### src/rtl/probe_pkg.sv
// Shared types for the probe poll master: FSM states,
// detector register map and AXI response codes.
package probe_pkg;

  typedef enum logic [2:0] {
    S_IDLE,
    S_CFG_AR,
    S_CFG_R,
    S_SMP_AR,
    S_SMP_R,
    S_PUSH,
    S_DRAIN,
    S_FIN
  } state_t;

  localparam logic [2:0] REG_RESULT = 3'h0;
  localparam logic [2:0] REG_CONFIG = 3'h4;

  localparam logic [1:0] RESP_OKAY   = 2'b00;
  localparam logic [1:0] RESP_SLVERR = 2'b10;

  function automatic int unsigned cnt_w(
    input int unsigned n
  );
    return (n > 2) ? $clog2(n) : 1;
  endfunction

endpackage

### src/rtl/probe_poll_master_if.sv
// AXI4-Lite read channels plus the sample result stream
// between the poll master and its neighbours.
interface probe_poll_master_if #(
  parameter int M_AXI_ADDR_WIDTH = 3,
  parameter int M_AXI_DATA_WIDTH = 32,
  parameter int PROBE_WIDTH      = 14,
  parameter int NSAMP_WIDTH      = 16
);

  logic [M_AXI_ADDR_WIDTH-1:0] M_AXI_araddr;
  logic [2:0]                  M_AXI_arprot;
  logic                        M_AXI_arvalid;
  logic                        M_AXI_arready;
  logic [M_AXI_DATA_WIDTH-1:0] M_AXI_rdata;
  logic [1:0]                  M_AXI_rresp;
  logic                        M_AXI_rvalid;
  logic                        M_AXI_rready;

  logic                        res_valid;
  logic                        res_ready;
  logic [PROBE_WIDTH-1:0]      res_data;
  logic [NSAMP_WIDTH-1:0]      res_index;

  modport master (
    output M_AXI_araddr,
    output M_AXI_arprot,
    output M_AXI_arvalid,
    input  M_AXI_arready,
    input  M_AXI_rdata,
    input  M_AXI_rresp,
    input  M_AXI_rvalid,
    output M_AXI_rready,
    output res_valid,
    input  res_ready,
    output res_data,
    output res_index
  );

  modport slave (
    input  M_AXI_araddr,
    input  M_AXI_arprot,
    input  M_AXI_arvalid,
    output M_AXI_arready,
    output M_AXI_rdata,
    output M_AXI_rresp,
    output M_AXI_rvalid,
    input  M_AXI_rready,
    input  res_valid,
    output res_ready,
    input  res_data,
    input  res_index
  );

endinterface

### src/rtl/probe_stats_acc.sv
// Running saturating sum and unsigned min/max of the
// samples collected during one poll run.
module probe_stats_acc #(
  parameter int PROBE_WIDTH = 14,
  parameter int SUM_WIDTH   = 32
) (
  input  logic                   clk,
  input  logic                   rst,
  input  logic                   clr,
  input  logic                   upd,
  input  logic [PROBE_WIDTH-1:0] smp,
  output logic [SUM_WIDTH-1:0]   sum,
  output logic [PROBE_WIDTH-1:0] min_val,
  output logic [PROBE_WIDTH-1:0] max_val
);

  logic [SUM_WIDTH:0] sum_ext;

  // One spare bit catches the carry that triggers saturation.
  assign sum_ext = (SUM_WIDTH+1)'(sum)
                 + (SUM_WIDTH+1)'(smp);

  always_ff @(posedge clk) begin
    if (rst || clr) begin
      sum     <= '0;
      min_val <= '1;
      max_val <= '0;
    end else if (upd) begin
      if (sum_ext[SUM_WIDTH])
        sum <= '1;
      else
        sum <= sum_ext[SUM_WIDTH-1:0];
      if (smp < min_val)
        min_val <= smp;
      if (smp > max_val)
        max_val <= smp;
    end
  end

endmodule

### src/rtl/probe_poll_master.sv
// AXI4-Lite read master: reads the averaging window once, then
// polls the probe count N times and streams each sample out.
module probe_poll_master
  import probe_pkg::*;
#(
  parameter int M_AXI_ADDR_WIDTH = 3,
  parameter int M_AXI_DATA_WIDTH = 32,
  parameter int PROBE_WIDTH      = 14,
  parameter logic [M_AXI_ADDR_WIDTH-1:0] RESULT_ADDR =
    M_AXI_ADDR_WIDTH'(REG_RESULT),
  parameter logic [M_AXI_ADDR_WIDTH-1:0] CONFIG_ADDR =
    M_AXI_ADDR_WIDTH'(REG_CONFIG),
  parameter int NSAMP_WIDTH      = 16,
  parameter int SUM_WIDTH        = 32,
  parameter int TIMEOUT_CYCLES   = 1000000
) (
  input  logic                        M_AXI_aclk,
  input  logic                        M_AXI_areset,
  input  logic                        start,
  input  logic [NSAMP_WIDTH-1:0]      num_samples,
  output logic                        busy,
  output logic                        done,
  output logic                        err_resp,
  output logic                        err_timeout,
  output logic [M_AXI_DATA_WIDTH-1:0] aver_time,
  output logic [SUM_WIDTH-1:0]        sum,
  output logic [PROBE_WIDTH-1:0]      min_val,
  output logic [PROBE_WIDTH-1:0]      max_val,
  probe_poll_master_if.master         m
);

  localparam int TW = cnt_w(TIMEOUT_CYCLES);
  localparam logic [TW-1:0] TMO_LAST =
    TW'(TIMEOUT_CYCLES - 1);

  state_t                 state;
  logic [NSAMP_WIDTH-1:0] nsamp;
  logic [NSAMP_WIDTH-1:0] idx_nxt;
  logic [TW-1:0]          tcnt;
  logic [PROBE_WIDTH-1:0] smp;
  logic                   resp_ok;
  logic                   st_clr;
  logic                   st_upd;

  assign m.M_AXI_arprot = 3'b000;

  assign smp     = m.M_AXI_rdata[PROBE_WIDTH-1:0];
  assign resp_ok = (m.M_AXI_rresp == RESP_OKAY);
  assign idx_nxt = m.res_index + NSAMP_WIDTH'(1);
  assign st_clr  = (state == S_IDLE) && start;
  assign st_upd  = (state == S_SMP_R)
                && m.M_AXI_rvalid && resp_ok;

  probe_stats_acc #(
    .PROBE_WIDTH (PROBE_WIDTH),
    .SUM_WIDTH   (SUM_WIDTH)
  ) u_stats (
    .clk     (M_AXI_aclk),
    .rst     (M_AXI_areset),
    .clr     (st_clr),
    .upd     (st_upd),
    .smp     (smp),
    .sum     (sum),
    .min_val (min_val),
    .max_val (max_val)
  );

  always_ff @(posedge M_AXI_aclk) begin
    if (M_AXI_areset) begin
      state           <= S_IDLE;
      nsamp           <= '0;
      tcnt            <= '0;
      busy            <= 1'b0;
      done            <= 1'b0;
      err_resp        <= 1'b0;
      err_timeout     <= 1'b0;
      aver_time       <= '0;
      m.M_AXI_araddr  <= '0;
      m.M_AXI_arvalid <= 1'b0;
      m.M_AXI_rready  <= 1'b0;
      m.res_valid     <= 1'b0;
      m.res_data      <= '0;
      m.res_index     <= '0;
    end else begin
      done <= 1'b0;
      unique case (state)
        S_IDLE: begin
          if (start) begin
            nsamp           <= num_samples;
            err_resp        <= 1'b0;
            err_timeout     <= 1'b0;
            busy            <= 1'b1;
            m.res_index     <= '0;
            m.M_AXI_araddr  <= CONFIG_ADDR;
            m.M_AXI_arvalid <= 1'b1;
            state           <= S_CFG_AR;
          end
        end
        S_CFG_AR, S_SMP_AR: begin
          if (m.M_AXI_arready) begin
            m.M_AXI_arvalid <= 1'b0;
            m.M_AXI_rready  <= 1'b1;
            tcnt            <= '0;
            state <= (state == S_CFG_AR) ? S_CFG_R : S_SMP_R;
          end
        end
        S_CFG_R: begin
          if (m.M_AXI_rvalid) begin
            aver_time      <= m.M_AXI_rdata;
            m.M_AXI_rready <= 1'b0;
            if (!resp_ok || nsamp == '0) begin
              err_resp <= !resp_ok;
              done     <= 1'b1;
              busy     <= 1'b0;
              state    <= S_FIN;
            end else begin
              m.M_AXI_araddr  <= RESULT_ADDR;
              m.M_AXI_arvalid <= 1'b1;
              state           <= S_SMP_AR;
            end
          end else if (tcnt == TMO_LAST) begin
            err_timeout <= 1'b1;
            state       <= S_DRAIN;
          end else begin
            tcnt <= tcnt + TW'(1);
          end
        end
        S_SMP_R: begin
          if (m.M_AXI_rvalid) begin
            m.M_AXI_rready <= 1'b0;
            if (!resp_ok) begin
              err_resp <= 1'b1;
              done     <= 1'b1;
              busy     <= 1'b0;
              state    <= S_FIN;
            end else begin
              m.res_data  <= smp;
              m.res_valid <= 1'b1;
              state       <= S_PUSH;
            end
          end else if (tcnt == TMO_LAST) begin
            err_timeout <= 1'b1;
            state       <= S_DRAIN;
          end else begin
            tcnt <= tcnt + TW'(1);
          end
        end
        S_PUSH: begin
          // Next AR waits for the consumer, so backpressure
          // stalls the bus rather than buffering samples.
          if (m.res_ready) begin
            m.res_valid <= 1'b0;
            m.res_index <= idx_nxt;
            if (idx_nxt == nsamp) begin
              done  <= 1'b1;
              busy  <= 1'b0;
              state <= S_FIN;
            end else begin
              m.M_AXI_araddr  <= RESULT_ADDR;
              m.M_AXI_arvalid <= 1'b1;
              state           <= S_SMP_AR;
            end
          end
        end
        S_DRAIN: begin
          if (m.M_AXI_rvalid) begin
            m.M_AXI_rready <= 1'b0;
            done           <= 1'b1;
            busy           <= 1'b0;
            state          <= S_FIN;
          end
        end
        S_FIN: begin
          state <= S_IDLE;
        end
      endcase
    end
  end

endmodule

### src/flat_wrapper.sv
// flat-port wrapper written by rule: the top's interface ports become plain ports
module probe_poll_master_flat import probe_pkg::*;
#(
  parameter int M_AXI_ADDR_WIDTH = 3,
  parameter int M_AXI_DATA_WIDTH = 32,
  parameter int PROBE_WIDTH      = 14,
  parameter logic [M_AXI_ADDR_WIDTH-1:0] RESULT_ADDR =
    M_AXI_ADDR_WIDTH'(REG_RESULT),
  parameter logic [M_AXI_ADDR_WIDTH-1:0] CONFIG_ADDR =
    M_AXI_ADDR_WIDTH'(REG_CONFIG),
  parameter int NSAMP_WIDTH      = 16,
  parameter int SUM_WIDTH        = 32,
  parameter int TIMEOUT_CYCLES   = 1000000
)
  (M_AXI_aclk, M_AXI_areset, start, num_samples, busy, done, err_resp, err_timeout, aver_time, sum, min_val, max_val, m_M_AXI_araddr, m_M_AXI_arprot, m_M_AXI_arvalid, m_M_AXI_arready, m_M_AXI_rdata, m_M_AXI_rresp, m_M_AXI_rvalid, m_M_AXI_rready, m_res_valid, m_res_ready, m_res_data, m_res_index);
  probe_poll_master_if #(.M_AXI_ADDR_WIDTH(M_AXI_ADDR_WIDTH), .M_AXI_DATA_WIDTH(M_AXI_DATA_WIDTH), .PROBE_WIDTH(PROBE_WIDTH), .NSAMP_WIDTH(NSAMP_WIDTH)) m_i ();
  input  logic M_AXI_aclk;
  input  logic M_AXI_areset;
  input  logic start;
  input  logic [NSAMP_WIDTH-1:0] num_samples;
  output logic busy;
  output logic done;
  output logic err_resp;
  output logic err_timeout;
  output logic [M_AXI_DATA_WIDTH-1:0] aver_time;
  output logic [SUM_WIDTH-1:0] sum;
  output logic [PROBE_WIDTH-1:0] min_val;
  output logic [PROBE_WIDTH-1:0] max_val;
  output wire logic [$bits(m_i.M_AXI_araddr)-1:0] m_M_AXI_araddr;
  output wire logic [$bits(m_i.M_AXI_arprot)-1:0] m_M_AXI_arprot;
  output wire logic [$bits(m_i.M_AXI_arvalid)-1:0] m_M_AXI_arvalid;
  input wire logic [$bits(m_i.M_AXI_arready)-1:0] m_M_AXI_arready;
  input wire logic [$bits(m_i.M_AXI_rdata)-1:0] m_M_AXI_rdata;
  input wire logic [$bits(m_i.M_AXI_rresp)-1:0] m_M_AXI_rresp;
  input wire logic [$bits(m_i.M_AXI_rvalid)-1:0] m_M_AXI_rvalid;
  output wire logic [$bits(m_i.M_AXI_rready)-1:0] m_M_AXI_rready;
  output wire logic [$bits(m_i.res_valid)-1:0] m_res_valid;
  input wire logic [$bits(m_i.res_ready)-1:0] m_res_ready;
  output wire logic [$bits(m_i.res_data)-1:0] m_res_data;
  output wire logic [$bits(m_i.res_index)-1:0] m_res_index;
  assign m_M_AXI_araddr = m_i.M_AXI_araddr;
  assign m_M_AXI_arprot = m_i.M_AXI_arprot;
  assign m_M_AXI_arvalid = m_i.M_AXI_arvalid;
  assign m_i.M_AXI_arready = m_M_AXI_arready;
  assign m_i.M_AXI_rdata = m_M_AXI_rdata;
  assign m_i.M_AXI_rresp = m_M_AXI_rresp;
  assign m_i.M_AXI_rvalid = m_M_AXI_rvalid;
  assign m_M_AXI_rready = m_i.M_AXI_rready;
  assign m_res_valid = m_i.res_valid;
  assign m_i.res_ready = m_res_ready;
  assign m_res_data = m_i.res_data;
  assign m_res_index = m_i.res_index;
  probe_poll_master #(.M_AXI_ADDR_WIDTH(M_AXI_ADDR_WIDTH), .M_AXI_DATA_WIDTH(M_AXI_DATA_WIDTH), .PROBE_WIDTH(PROBE_WIDTH), .RESULT_ADDR(RESULT_ADDR), .CONFIG_ADDR(CONFIG_ADDR), .NSAMP_WIDTH(NSAMP_WIDTH), .SUM_WIDTH(SUM_WIDTH), .TIMEOUT_CYCLES(TIMEOUT_CYCLES)) u_core (.M_AXI_aclk(M_AXI_aclk), .M_AXI_areset(M_AXI_areset), .start(start), .num_samples(num_samples), .busy(busy), .done(done), .err_resp(err_resp), .err_timeout(err_timeout), .aver_time(aver_time), .sum(sum), .min_val(min_val), .max_val(max_val), .m(m_i));
endmodule
### config.mk
export PLATFORM = ihp-sg13g2
export DESIGN_NAME = probe_poll_master_flat
export DESIGN_NICKNAME = d
export VERILOG_FILES = /design/src/rtl/probe_pkg.sv /design/src/rtl/probe_poll_master_if.sv /design/src/rtl/probe_stats_acc.sv /design/src/rtl/probe_poll_master.sv /design/src/flat_wrapper.sv
export SDC_FILE = /design/constraint.sdc
export NUM_CORES = 1
export LEC_CHECK = 0
export BUFFER_PORTS_ARGS = -buffer_cell sg13g2_buf_4
export CORE_MARGIN = 20
export CORE_UTILIZATION = 36
export DETAILED_ROUTE_END_ITERATION = 16
export PLACE_DENSITY = 0.62
export SLEW_MARGIN = 20
export SYNTH_ARGS = -nofsm -noshare
export SYNTH_HDL_FRONTEND = slang
export SYNTH_SLANG_ARGS = --single-unit
### constraint.sdc
create_clock -name M_AXI_aclk -period 2.9 [get_ports M_AXI_aclk]
set_input_delay 0 -clock M_AXI_aclk [delete_from_list [all_inputs] [get_ports M_AXI_aclk]]
set_output_delay 0 -clock M_AXI_aclk [all_outputs]
set_load 0.005 [all_outputs]
### After elaboration in Yosys (flattened, before gate mapping)

Cells that the tools add are included.

* bits in registers: 171
* input port bits: 56
* output and inout port bits: 135

* add/sub/neg operators: 3
* magnitude comparators: 2
* equality and inequality tests: 25
* multiplexer cells: 64
* reductions and logical operators: 36

Operators with widths (count)
* $mux W20: 3
* $mux W3: 15
* $pmux W20 S2: 1
* $add A32 B14 Y33: 1
* $mux W16: 2
* $mux W32: 1
* $pmux W16 S2: 1
* $mux W1: 31
* $ne A2 B2 Y1 const B: 11
* $pmux W3 S7: 1
* $add A20 B1 Y20 const B: 1
* $eq A20 B20 Y1 const B: 1
* $add A16 B1 Y16 const B: 1
* $eq A16 B16 Y1: 1
* $logic_not A16 Y1: 1
* $reduce_and A4 Y1: 4
* $gt A14 B14 Y1: 1
* $lt A14 B14 Y1: 1
* $eq A3 B3 Y1 const B: 4
* $reduce_and A6 Y1: 2
* $ne A2 B1 Y1 const B: 5
* $reduce_bool A2 Y1: 5
* $pmux W3 S3: 1
* $reduce_and A3 Y1: 3
* 20 further kinds: 32

### Depth between registers and ports, before layout

Gate-level depths: netlist (run 1).

* depth in word-level cells: 6
* depth in mapped cells: 13
* mapped depth without buffers: 9

### By module

Synthesis (run 1) repeated with hierarchy kept, for this count alone.

* cell total of the unflattened synthesis: 1256
* area, all modules: 18522.6 um2

Modules (own cells, without submodules)
* probe_poll_master: instances 1, cells an instance 717, area an instance 10909.6 um2
* probe_stats_acc: instances 1, cells an instance 539, area an instance 7612.9 um2

### Worst setup path after synthesis (run 1)

Ideal clock, no wire load.

* path type: register to register
* start: register u_core.u_stats.sum[2]
* end: register u_core.u_stats.sum[30]
* arrival time: 1785 ps
* data required time: 2778 ps
* path slack: 992 ps
* cell stages (with the launch flop): 14
* path buffers: 4
* period minus slack after synthesis: 1908 ps
* cell sequence: dfrbpq_1 -> buf_8 -> a21oi_2 -> o21ai_1 -> a221oi_1 -> or4_1 -> buf_4 -> and3_2 -> buf_4 -> nor4_2 -> and3_1 -> buf_8 -> and4_1 -> nor3_2

* cells in the longest elaborated chain, start to end: 2

RTL lines
* start: declaration: RTL line probe_stats_acc.sv:12 `output logic [SUM_WIDTH-1:0] sum,`
* start signal: assignment: RTL line probe_stats_acc.sv:32 `sum <= sum_ext[SUM_WIDTH-1:0];`
* $add A32 B14 Y33: RTL line probe_stats_acc.sv:21 `+ (SUM_WIDTH+1)'(smp);`
* $mux W32: RTL line probe_stats_acc.sv:29 `if (sum_ext[SUM_WIDTH])`

Every way passes these cells.
A chain may end at the register's enable or synchronous reset.

### Final worst setup path (run 1)

* start: input port m_M_AXI_rdata[2]
* end: register u_core.u_stats.sum[23]

* cells in the longest elaborated chain, start to end: 2

RTL lines
* start: declaration: RTL line flat_wrapper.sv:33 `input wire logic [$bits(m_i.M_AXI_rdata)-1:0] m_M_AXI_rdata;`
* $add A32 B14 Y33: RTL line probe_stats_acc.sv:21
* $mux W32: RTL line probe_stats_acc.sv:29

Every way passes these cells.

==> results, run 1 <==
- The detail route stage leaves a number of antenna-violating nets equal to 0.
- The netlist area before placement is ~18000 µm².
- The Metal3 layer wire length in the routed design is between 15000 and 20000 µm.
- The worst setup path is launched from an input pin.
- In the final timing run, aggregate negative setup slack is 0 ns.
- The first global-routing pass estimated about 65000 µm of wire.
- The H-tree generated during clock tree synthesis spans 5 levels.
- The setup path with the least slack is of type in2reg.
- Setup repair after global routing left no endpoint under its margin.
- The post-synthesis register bit count is between 150 and 200.
- After layout, the design draws a total of between 6 and 7 mW.
- The share of post-route cells with drive strength above 1 is between 10 and 15%.
- For this run, the number of Yosys warnings is 1.
- On the final layout, the worst hold slack is ~0.07 ns.
- The number of cells on the worst reg-to-reg path is 10.
- Counting along the longest clock path gives a buffer depth of 3.
- The reg-to-reg endpoint is u_core.u_stats.sum[23].
- The via density per instance is about 5.6.
- The worst path needs 2.23 ns of the cycle, external delays included.
- For this configuration, the core starts out at a cell density of 36.6%.
- The half-perimeter wire length of the detailed placement result is around 33000 µm.
- The portion of synthesized cell area occupied by the leading cell type is about 46%.
- The floorplan has between 50 and 60 rows.
- The floorplan step defined a die boundary enclosing ~70000 µm².
- The top-level port count is 191.
- Summed over all layers, the global routing overflow is 0.
- The clock arrives with 0.0208 ns of skew.
- The number of max-fanout violations in the final report came to 1.
- Global routing consumed, over all layers together, roughly 8.0% of the routing resources.
- In this run the cell area measured after placement is ~21000 µm².
- Counting every instance in the synthesized netlist gives around 1200.
- In the final routing, the length of wire on Metal2 measures between 20000 and 25000 µm.
- Across the VDD grid, the largest voltage drop is 6.01 mV.
- For this run, the share of the core covered by cells in the final layout is between 40% and 50%.
- In the routed design, unresolved DRC markers number 0.
- The leakage power total is around 1700 nW.
- For hold timing, the worst endpoint is u_core.err_timeout.
- The final max-slew violation count is 0.
- The start point of the worst hold path is start.
- Among all cell types in the netlist, the one instantiated most often is sg13g2_nand2_1.
- The number of different library cells used by synthesis comes to 36.
- The share of the cycle needed by the critical path after routing is about three quarters.
- Static timing analysis puts the maximum clock frequency at ~450 MHz.
- Post-CTS repair changed the size of 0 cells.
- Entering global routing, the biggest net connects 17 pins.
- The number of clock buffers added by TritonCTS is 49.
- The via count of the first global-routing pass came to about 9500.
- Once the clock tree was built, the setup fixing pass inserted 0 buffers.
- The number of antenna cells inserted is 0.
- The final instance area is 23900 µm².
- The final-report setup violation count is 0.
- The total instance count after detailed placement is between 1500 and 2000.
- The count of non-filler cells in the finished layout is between 1500 and 2000.
- The endpoint kind of the worst setup timing path is a register.
- The number of hold violations in the final report is 0.
- The inserted tap cell count is 0.
- The routed design uses slightly below 900 µm of Metal4 wire.
- The worst register-to-register path begins at u_core.u_stats.sum[2].
- The least setup slack across all paths after layout is 0.667 ns.
- The commonest cells after synthesis are sg13g2_nand2_1 (208), sg13g2_dfrbpq_1 (169), sg13g2_a21oi_1 (148).
- After detailed routing, the average wire length per cell comes to approximately 25 µm.
- The run finished, with violations left.
- TritonCTS built the clock tree.
- The final reports fail on max-fanout violations.
- Along the worst path, the maximum fanout reaches 8.
- For this run, the post-layout net count is approximately 1700.
- The biggest area contributor in the post-synthesis netlist is sg13g2_dfrbpq_1.
- A synthesized cell averages roughly 15 µm².
- For flop-to-flop paths, the worst setup slack is between 0.6 and 0.7 ns.
- The final route contains a little over 9000 vias.
- The cell count of the worst hold path is 7.
- The final weighted congestion in routability-driven placement is between 0.5 and 0.6.
- Clock-pin slew was measured on the worst setup and hold paths at 0.03 ns.
- For the pin with the worst max-slew slack, the measured transition is ~0.57 ns.
- The quantity of hold-fixing buffers added after cts is 55.
- The critical path arrival is approximately 2.5 ns.
- Max-cap violations in this run came to 0.
- The die boundary width is approximately 260 µm.
- In this run the standard cell core region covers between 40000 and 50000 µm².
- In the post-synthesis netlist, the biggest area contributors are sg13g2_dfrbpq_1 (46%), sg13g2_nand2_1 (8.5%), sg13g2_a21oi_1 (7.5%), sg13g2_o21ai_1 (4.2%), sg13g2_nor2_1 (4.0%).
- The max-slew headroom at the worst pin is a little under 80%.
- For the worst setup path, the data required time is about 3.1 ns.
- The height of the die is 262 µm.
- The number of clock sinks seen by CTS is between 150 and 200.
- Sequential cells were found to cover between 40% and 50% of the synthesized design area.
- For this run, the detailed router's first-pass iteration total came to 4.
- The worst hold-check path type is in2reg.
- The initial antenna violation count came to 0.
- The total wire length after detailed routing is between 40000 and 50000 µm.
- The worst-skew pair later-pin latency is 0.38 ns.
- For this block, the initial DRC count from the detailed router was roughly 490.
- The areal power density over the cells is between 200 and 300 nW/µm².
- At the placement stage, the worst setup path has a slack of ~0.70 ns.
- The cell chosen for the clock root is sg13g2_buf_8.
- The area overhead of the layout relative to synthesis is 34.3%.
- In the synthesized netlist the dominant register cell turns out to be sg13g2_dfrbpq_1.
- The count of input and output buffers is 185.
[worst max-delay path, cell delays in order]
cell	delay, ns
sg13g2_dlygate4sd3_1	0.35
sg13g2_buf_4	0.11
sg13g2_buf_1	0.20
sg13g2_a21oi_2	0.10
sg13g2_o21ai_1	0.21
sg13g2_a221oi_1	0.16
sg13g2_or4_1	0.31
sg13g2_and3_2	0.15
sg13g2_nor3_1	0.26
sg13g2_buf_1	0.22
sg13g2_nand4_1	0.18
sg13g2_xor2_1	0.14
sg13g2_a21oi_1	0.08
[cell type report]
class | count | area [µm²]
Multi-Input combinational cell | 889 | 8400
Sequential cell | 169 | 8280
Timing Repair Buffer | 322 | 4180
Tie cell | 174 | 1260
Clock buffer | 49 | 1500
Fill cell | 2856 | 24800
Inverter | 46 | 256
Clock inverter | 9 | 49.0
[cells in the final DEF (no fill, tap or decap), types with 17 or more instances in the layout]
master / netlist / final
sg13g2_inv_1: 45 / 54
sg13g2_a21oi_1: 148 / 148
sg13g2_a21o_1: 26 / 26
sg13g2_xor2_1: 36 / 36
sg13g2_nand2b_1: 34 / 34
sg13g2_buf_4: 3 / 185
sg13g2_a221oi_1: 27 / 27
sg13g2_xnor2_1: 26 / 26
sg13g2_and2_1: 17 / 17
sg13g2_buf_1: 90 / 80
sg13g2_dlygate4sd3_1: 0 / 55
sg13g2_o21ai_1: 82 / 82
sg13g2_nand2_1: 208 / 208
sg13g2_buf_8: 4 / 33
sg13g2_nor3_1: 32 / 32
sg13g2_nor2_1: 99 / 99
sg13g2_tiehi: 1 / 169
sg13g2_nor2b_1: 20 / 20
sg13g2_nand3_1: 45 / 45
sg13g2_dfrbpq_1: 169 / 169
[power by group]
part / total (mW) / internal [mW] / switching (mW)
Sequential: 3.41 / 3.33 / 0.0833
Combinational: 0.961 / 0.401 / 0.559
Clock: 2.47 / 1.65 / 0.823
Total: 6.84 / 5.38 / 1.46
[worst max path at each step]
stage	startpoint	to	slack (ns)	depth (start not counted)
global placement	u_core.m.res_index[1]	u_core.done	0.78	8
detailed placement	m_M_AXI_rdata[2]	u_core.u_stats.sum[23]	0.70	12
finish	m_M_AXI_rdata[2]	u_core.u_stats.sum[23]	0.67	13
CTS	m_M_AXI_rdata[2]	u_core.u_stats.sum[23]	0.70	13
global route	u_core.m.res_index[2]	u_core.m.M_AXI_arvalid	0.46	10
floorplan	u_core.u_stats.sum[2]	u_core.u_stats.sum[30]	0.99	13
[metal layers]
metal	GRT usage, %	part of all wire [%]	up-vias
Metal2	19.1	51	4192
Metal4	0.0755	2.1	2
Metal5	0	0.0071	-
Metal1	-	-	4947
Metal3	13.5	47	181
[sequential cells by signal, summed over array words and instances, names as in the netlist]
signal / count
u_core.m.res_index: 16
u_core.aver_time: 32
u_core.tcnt: 20
u_core.u_stats.max_val: 14
u_core.err_timeout: 1
u_core.busy: 1
u_core.m.M_AXI_araddr: 1
u_core.m.M_AXI_arvalid: 1
u_core.m.res_data: 14
u_core.m.M_AXI_rready: 1
u_core.u_stats.sum: 32
u_core.m.res_valid: 1
u_core.done: 1
u_core.state: 3
u_core.u_stats.min_val: 14
u_core.nsamp: 16
u_core.err_resp: 1
[cell families after synthesis]
| group | synth area share (%) |
|---|---|
| AO/OA/AOI/OAI | 16.6 |
| XOR/XNOR | 5.05 |
| buffers and inverters | 6.33 |
| flip-flops | 46.5 |
| multiplexers | 0.611 |
| other | 0.0815 |
| AND/OR/NAND/NOR | 24.9 |
No activity file was read; power rests on OpenSTA's default activity.
==> run 2: changes to the inputs <==
- PLACE_DENSITY: 0.62 -> 0.64
- clock period: 2.9 -> 2 ns (I/O delays scaled with it)
==> run 2 against run 1 <==
Against the previous run:
- the run still ends with max-fanout violations unresolved
- flip-flop and latch count unchanged
- setup slack worse by 0.49 ns
- worst hold slack worse by 0.022 ns
- final cell count up 2.1%
- via count up 1.1%
- critical path type is now reg2reg
- largest power group unchanged
==> results, run 2 (synthesis gave the netlist of run 1 again) <==
- The flow ran to the end, but the final reports show violations.
- The final reports fail on max-fanout violations.
- The wire length of the first global-routing pass was 65900 µm (+1.2%).
- The CTS buffer count is 49 (unchanged).
- The endpoint kind of the worst setup timing path is a register.
- The die boundary width came to 262 µm (unchanged).
- STA classifies the critical path startpoint as a register.
- The worst-skew pair later-pin latency came to 0.38 ns (about the same).
- The number of vias after detailed routing was 9421 (+1.1%).
- The final weighted congestion in routability-driven placement was 0.556 (+0.98%).
- The path depth of the worst reg2reg path is 11 (+1).
- The routed wire length per instance is 25.2 µm (-0.97%).
- The total of fill cells in the finished design was 2838 (-0.63%).
- In the final layout, the registers with the most flip-flops are u_core.aver_time (32), u_core.u_stats.sum (32), u_core.tcnt (20).
- The half-perimeter wire length of the detailed placement result came to 33200 µm (+1.4%).
- The pin slew with the least headroom to its limit is 0.483 ns (-0.0898 ns).
- The number of max-fanout violations in the final report is 1 (unchanged).
- The top-level port count is 191 (unchanged).
- The net switching power is 2.13 mW (+45%).
- The leakage power total is 1680 nW (-0.86%).
- The pin count of the biggest net entering global routing is 17 (unchanged).
- Compared with the post-synthesis result, the final layout area differs by 35.8%.
- The share of post-route cells with drive strength above 1 was 15.4% (+0.65 points).
- The total global routing overflow is 0 (unchanged).
- The total die area is 68900 µm² (unchanged).
- The count of TritonRoute iterations in the first routing pass is 5 (+1).
- TritonCTS built the clock tree.
- The initial antenna violation count was 0 (unchanged).
- The area of placed instances is 21800 µm² (+1.3%).
- The final clock skew is 0.00808 ns (-0.0127 ns).
- The critical path arrival is 2.08 ns (-0.39 ns).
- The switching power share of the total was 21.4% (about the same).
- The final-report setup violation count is 0 (unchanged).
- The via count of the first global-routing pass is 9596 (+0.85%).
- The type of the setup path with the least slack is reg2reg.
- The largest incremental delay on the critical path is 0.26 ns (-0.09 ns).
- The worst vdd rail ir drop is 12.8 mV (+110%).
- The height of the die is 262 µm (unchanged).
- The endpoint identified for the worst register-to-register timing path is u_core.u_stats.sum[30].
- The data required time at the worst endpoint is 2.26 ns (-0.88 ns).
- In the finished design, the share of the clock period the worst path needs comes to about nine tenths.
- In the layout the commonest cells are sg13g2_nand2_1 (207), sg13g2_buf_4 (189), sg13g2_dfrbpq_1 (169), sg13g2_tiehi (169), sg13g2_a21oi_1 (148).
- The number of hold violations in the final report was 0 (unchanged).
- The total internal power came to 7.82 mW (+45%).
- The total instance count after detailed placement is 1578 (+2.1%).
- The global router's overall resource usage is 8.15% (+0.11 points).
- The placeable core region is 48700 µm² (unchanged).
- The inserted tap cell count came to 0 (unchanged).
- The areal power density over the cells is 411 nW/µm² (+44%).
- Leaving out fill and tap cells, the most frequent cell in the layout is sg13g2_nand2_1.
- The max-slew headroom at the worst pin came to 80.7% (+3.6 points).
- The count of non-filler cells in the finished layout is 1692 (+2.1%).
- The slack of the worst reg-to-reg path is 0.17 ns (-0.52 ns).
- Setup repair after global routing left no endpoint under its margin.
- The count of input and output buffers came to 185 (unchanged).
- The maximum fanout along the worst path was 8 (unchanged).
- The total buffers and inverters traversed by the critical path is 2 (-2).
- On the critical path, the stage with the largest delay is an instance of sg13g2_dfrbpq_1.
- The number of standard-cell rows in the floorplan is 58 (unchanged).
- The clock network power share was 35.9% (-0.2 points).
- The final max-slew violation count is 0 (unchanged).
- The initial core utilization is 36.6% (unchanged).
- The via density per instance was 5.57 (-0.97%).
- The initial DRC count is 538 (+8.9%).
- The achievable clock frequency is 548 MHz.
- The worst setup path endpoint is u_core.u_stats.sum[30].
- The share of power burned in registers is 49.8% (about the same).
- The final sum of negative setup slack is 0 ns (unchanged).
- The path length in cells of the critical path came to 11 (-2).
- After layout, the minimum clock period comes to roughly 1.8 ns.
- The total wire length after detailed routing is 42700 µm (+1.1%).
- The number of antenna cells inserted is 0 (unchanged).
- The count of unresolved DRC violations after routing is 0 (unchanged).
- The final instance area is 24200 µm² (+1.1%).
- The H-tree depth reported by CTS came to 5 (unchanged).
- Walking the worst path, the cells encountered are a21oi_2 > o21ai_1 > buf_1 > nor4_1 > or4_1 > and3_2 > nor4_2 > buf_2 > and3_1 > and4_1 > nor3_2.
- The combinational share of power was 14.3% (+0.3 points).
- The count of nets left with antenna violations after detail routing was 0 (unchanged).
- The cell chosen for the clock root is sg13g2_buf_8.
- The max-capacitance violation count is 0 (unchanged).
- The register clock-pin slew on the reported worst setup and hold paths is 0.03 ns (about the same).
- The critical path starts at u_core.u_stats.sum[2].
- The number of clock sinks seen by CTS was 169 (unchanged).
- The kind of cell with the highest combined delay along the critical path is simple AND/OR/NAND/NOR gates.
- The maximum buffer depth of the clock tree is 3 (unchanged).
- The net count reported at finish was 1741 (+2.0%).
- The origin of the critical flop-to-flop path is u_core.u_stats.sum[2].
- The tightest min-delay check is of the in2reg type.
[run 2: cell types whose count changed in the layout (fill, tap and decap cells not counted)]
cell                  change
sg13g2_buf_8              +1
sg13g2_nand2_2            +1
sg13g2_buf_2              +9
sg13g2_nand2b_2           +1
sg13g2_nand2_1            -1
sg13g2_buf_1             +25
sg13g2_nand2b_1           -1
sg13g2_buf_4              +4
sg13g2_dlygate4sd3_1      -5
[run 2: layout make-up]
| class | count | area (µm²) | area share [%] |
|---|---|---|---|
| clock buffer | 49 | 1500 | 6.22 |
| clock inverter | 9 | 49.0 | 0.202 |
| inverter | 46 | 256 | 1.06 |
| multi-input combinational | 889 | 8400 | 34.7 |
| sequential | 169 | 8280 | 34.2 |
| tie | 174 | 1260 | 5.22 |
| timing repair buffer | 356 | 4450 | 18.4 |
[run 2: how the worst min path moves through the flow]
stage | start | to | slack, ns | depth (start not counted)
6_report | start | u_core.err_timeout | 0.05 | 7
5_1_grt | m_M_AXI_rdata[0] | u_core.m.res_data[0] | 0.05 | 4
4_1_cts | m_M_AXI_rdata[0] | u_core.aver_time[0] | 0.02 | 4
3_5_place_dp | M_AXI_areset | u_core.nsamp[3] | 0.17 | 2
3_3_place_gp | M_AXI_areset | u_core.nsamp[3] | 0.17 | 2
2_1_floorplan | m_M_AXI_rdata[14] | u_core.aver_time[14] | 0.11 | 2
[run 2: per-stage QoR]
step | hold WS [ns] | power (mW) | utilization (%) | setup slack, ns
finish | 0.0498 | 9.95 | 49.7 | 0.174
CTS | 0.0200 | 10.0 | 49.5 | 0.0767
global placement | 0.168 | 6.33 | 44.6 | 0.175
global route | 0.0544 | 10.3 | 49.7 | 0.0171
floorplan | 0.106 | 5.77 | - | 0.0924
detailed placement | 0.167 | 6.34 | 44.7 | 0.0990
[run 2: routing by layer]
| layer | part of all wire [%] | vias up | wire length, µm | track usage (%) |
|---|---|---|---|---|
| Metal5 | 0 | - | 0 | 0 |
| Metal4 | 2.5 | 0 | 1050 | 0.120 |
| Metal3 | 47 | 173 | 20300 | 13.7 |
| Metal2 | 50 | 4233 | 21400 | 19.4 |
| Metal1 | - | 5015 | - | - |
[run 2: worst reg2reg max path, stage by stage, from the launching register on]
cell	delay, ns
sg13g2_dfrbpq_1	0.26
sg13g2_a21oi_2	0.10
sg13g2_o21ai_1	0.12
sg13g2_buf_1	0.13
sg13g2_nor4_1	0.06
sg13g2_or4_1	0.24
sg13g2_and3_2	0.13
sg13g2_nor4_2	0.13
sg13g2_buf_2	0.14
sg13g2_and3_1	0.18
sg13g2_and4_1	0.19
sg13g2_nor3_2	0.03
[run 2: repair_timing]
item	CTS	global route
hold buffers	50	0
endpoints found under the setup margin	0	31
gates resized for setup	0	4
setup buffers	0	6
hold endpoints to repair	97	0
[run 2: power by group through the flow]
stage | registers (mW) | logic (mW) | clock network (mW)
global route | 4.98 | 1.59 | 3.78
detailed placement | 5.00 | 1.34 | 0
global placement | 5.00 | 1.33 | 0
floorplan | 4.94 | 0.832 | 0
CTS | 4.96 | 1.42 | 3.62
finish | 4.96 | 1.42 | 3.57
==> run 3: changes to the inputs <==
- PLACE_DENSITY: 0.64 -> 0.56
==> run 3 against run 2 <==
Against the previous run:
- the run still ends with max-fanout violations unresolved
- setup slack got worse by 0.097 ns
- global-route usage fell by 0.15 points
- sequential power barely moved
- fmax fell by 5.0%
- via count fell by 0.29%
- utilization barely moved
- count of clock-buffer cells in the layout did not move
- highest routed layer is now Metal5
==> results, run 3 (synthesis gave the netlist of run 1 again) <==
- The utilization after layout is 49.7% (about the same).
- The final clock skew is 0.0137 ns (+0.00564 ns).
- The total power draw is 9.89 mW (-0.61%).
- The maximum fanout along the worst path is 7 (-1).
- The final weighted congestion in routability-driven placement is 0.548 (-1.3%).
- The clock network power share was 35.8% (about the same).
- The leakage power total is 1680 nW (about the same).
- The die boundary width is 262 µm (unchanged).
- The combinational share of power came to 14.1% (-0.2 points).
- The total instance count after detailed placement is 1577 (-0.063%).
- The worst vdd rail ir drop is 13.8 mV (+7.9%).
- The number of antenna cells inserted was 0 (unchanged).
- The routed wire length per instance is 25.0 µm (-1.1%).
- The number of standard-cell rows in the floorplan is 58 (unchanged).
- The data required time at the worst endpoint is 2.24 ns (-0.02 ns).
- The layer flagged by global routing as most heavily used is Metal2.
- The number of vias after detailed routing is 9394 (-0.29%).
- The final max-slew violation count came to 0 (unchanged).
- The net count reported at finish was 1743 (+0.11%).
- The H-tree depth reported by CTS came to 5 (unchanged).
- The final instance area is 24200 µm² (about the same).
- The initial core utilization is 36.6% (unchanged).
- The cell sitting at the root of the clock tree is a sg13g2_buf_8.
- The pin count of the biggest net entering global routing was 17 (unchanged).
- The number of clock sinks seen by CTS was 169 (unchanged).
- The Metal4 global-route usage came to 0% (-0.12 points).
- The wire length of the first global-routing pass is 64600 µm (-1.9%).
- The final reports fail on max-fanout violations.
- The minimum clock period came to 1.92 ns (+0.0966 ns).
- The worst-skew pair later-pin latency came to 0.38 ns (about the same).
- The max-slew headroom at the worst pin came to 82.5% (+1.8 points).
- The initial antenna violation count is 0 (unchanged).
- The worst hold-check path type is in2reg.
- Leaving out fill and tap cells, the most frequent cells in the layout are sg13g2_nand2_1 (207), sg13g2_buf_4 (185), sg13g2_tiehi (169).
- The via density per instance is 5.55 (-0.40%).
- The worst slack at placement is 0.0881 ns (-0.0109 ns).
- The count of non-filler cells in the finished layout is 1694 (+0.12%).
- The count of unresolved DRC violations after routing came to 0 (unchanged).
- The share of post-route cells with drive strength above 1 is 15.5% (+0.041 points).
- The number of max-fanout violations in the final report is 1 (unchanged).
- The Metal2 usage in global routing is 18.4% (-0.98 points).
- The height of the die came to 262 µm (unchanged).
- The maximum buffer depth of the clock tree is 3 (unchanged).
- The via count of the first global-routing pass came to 9687 (+0.95%).
- The count of nets left with antenna violations after detail routing is 0 (unchanged).
- The max-capacitance violation count came to 0 (unchanged).
- The placeable core region is 48700 µm² (unchanged).
- The critical path arrival is 2.17 ns (+0.09 ns).
- The number of hold violations in the final report is 0 (unchanged).
- The count of input and output buffers came to 185 (unchanged).
- The total wire length after detailed routing came to 42300 µm (-0.97%).
- The share of power burned in registers was 50.2% (+0.4 points).
- The CTS buffer count is 49 (unchanged).
- The total global routing overflow is 0 (unchanged).
- The total die area is 68900 µm² (unchanged).
- The final-report setup violation count is 0 (unchanged).
- The net switching power is 2.09 mW (-1.7%).
- The run finished, with violations left.
- The Metal3 global-route usage was 14.0% (+0.33 points).
- The initial DRC count is 462 (-14%).
- The half-perimeter wire length of the detailed placement result is 33400 µm (+0.55%).
- The endpoint kind of the worst setup timing path is a register.
- The area overhead of the layout relative to synthesis was 35.8% (about the same).
- The register clock-pin slew on the reported worst setup and hold paths is 0.03 ns (about the same).
- The total of fill cells in the finished design is 2847 (+0.32%).
- The total internal power is 7.79 mW (-0.32%).
- The area of placed instances is 21700 µm² (-0.19%).
- The achievable clock frequency came to 520 MHz (-5.0%).
- The switching power share of the total is 21.2% (-0.23 points).
- The type of element launching the critical path is a register.
- The inserted tap cell count is 0 (unchanged).
- The pin slew with the least headroom to its limit came to 0.439 ns (-0.0444 ns).
- The global router's overall resource usage is 8.00% (-0.15 points).
- The areal power density over the cells is 409 nW/µm² (-0.59%).
- The library cell used most frequently in the layout, excluding fill and tap cells, is sg13g2_nand2_1.
- The type of the setup path with the least slack is reg2reg.
- The count of TritonRoute iterations in the first routing pass is 5 (unchanged).
- The least setup slack across all paths after layout is 0.0778 ns (-0.0966 ns).
- The largest registers in the layout are u_core.aver_time (32), u_core.u_stats.sum (32), u_core.tcnt (20).
- The share of the cycle needed by the critical path after routing is 96.1% (+4.8 points).
- The CTS tree is built.
- The top-level port count is 191 (unchanged).
[run 3: critical path: stages (launching register included)]
cell and delay [ns]:
sg13g2_dfrbpq_1 0.25, sg13g2_a22oi_1 0.13, sg13g2_nor3_1 0.18, sg13g2_a221oi_1 0.14
sg13g2_or4_1 0.27, sg13g2_and3_2 0.13, sg13g2_nor3_1 0.17, sg13g2_buf_1 0.17
sg13g2_nand4_1 0.15, sg13g2_xor2_1 0.13, sg13g2_a21oi_1 0.08
[run 3: cell type report]
cell class	count	area, µm²	share of cell area (%)
Multi-Input combinational cell	889	8410	34.8
Sequential cell	169	8280	34.2
Timing Repair Buffer	358	4430	18.3
Clock buffer	49	1500	6.22
Tie cell	174	1260	5.22
Inverter	46	256	1.06
Clock inverter	9	49.0	0.202
[run 3: what timing repair did]
item	4_1_cts	5_1_grt
endpoints found under the hold margin	92	0
hold buffers	51	0
gates resized for setup	0	8
endpoints found under the setup margin	0	41
setup buffers	0	8
[run 3: power groups by stage]
stage	Clock [mW]	Sequential [mW]	Combinational, mW
2_1_floorplan	0	4.94	0.832
3_3_place_gp	0	5.00	1.32
3_5_place_dp	0	5.01	1.32
4_1_cts	3.59	4.97	1.39
5_1_grt	3.74	4.98	1.56
6_report	3.54	4.96	1.39
[run 3: path summary, 6_finish.rpt]
kind	startpoint	slack [ns]	cells past startpoint	endpoint
max reg2reg	u_core.u_stats.sum[1]	0.08	10	u_core.u_stats.sum[19]
min	m_M_AXI_rdata[0]	0.02	4	u_core.aver_time[0]
min reg2reg	u_core.aver_time[24]	0.30	2	u_core.aver_time[24]
max	u_core.u_stats.sum[1]	0.08	10	u_core.u_stats.sum[19]
[run 3: per-layer routing]
layer | share of wire (%) | routed length, µm | vias to the layer above
Metal4 | 2.1 | 877 | 4
Metal1 | - | - | 5016
Metal2 | 49 | 20900 | 4226
Metal3 | 49 | 20600 | 148
Metal5 | 0.019 | 8 | -
[run 3: metrics by stage]
stage	hold WS, ns	setup TNS (ns)
after floorplan	0.106	0
after global placement	0.173	0
after detailed placement	0.176	0
after CTS	0.0185	0
after global routing	0.0213	-0.0200
final	0.0215	0
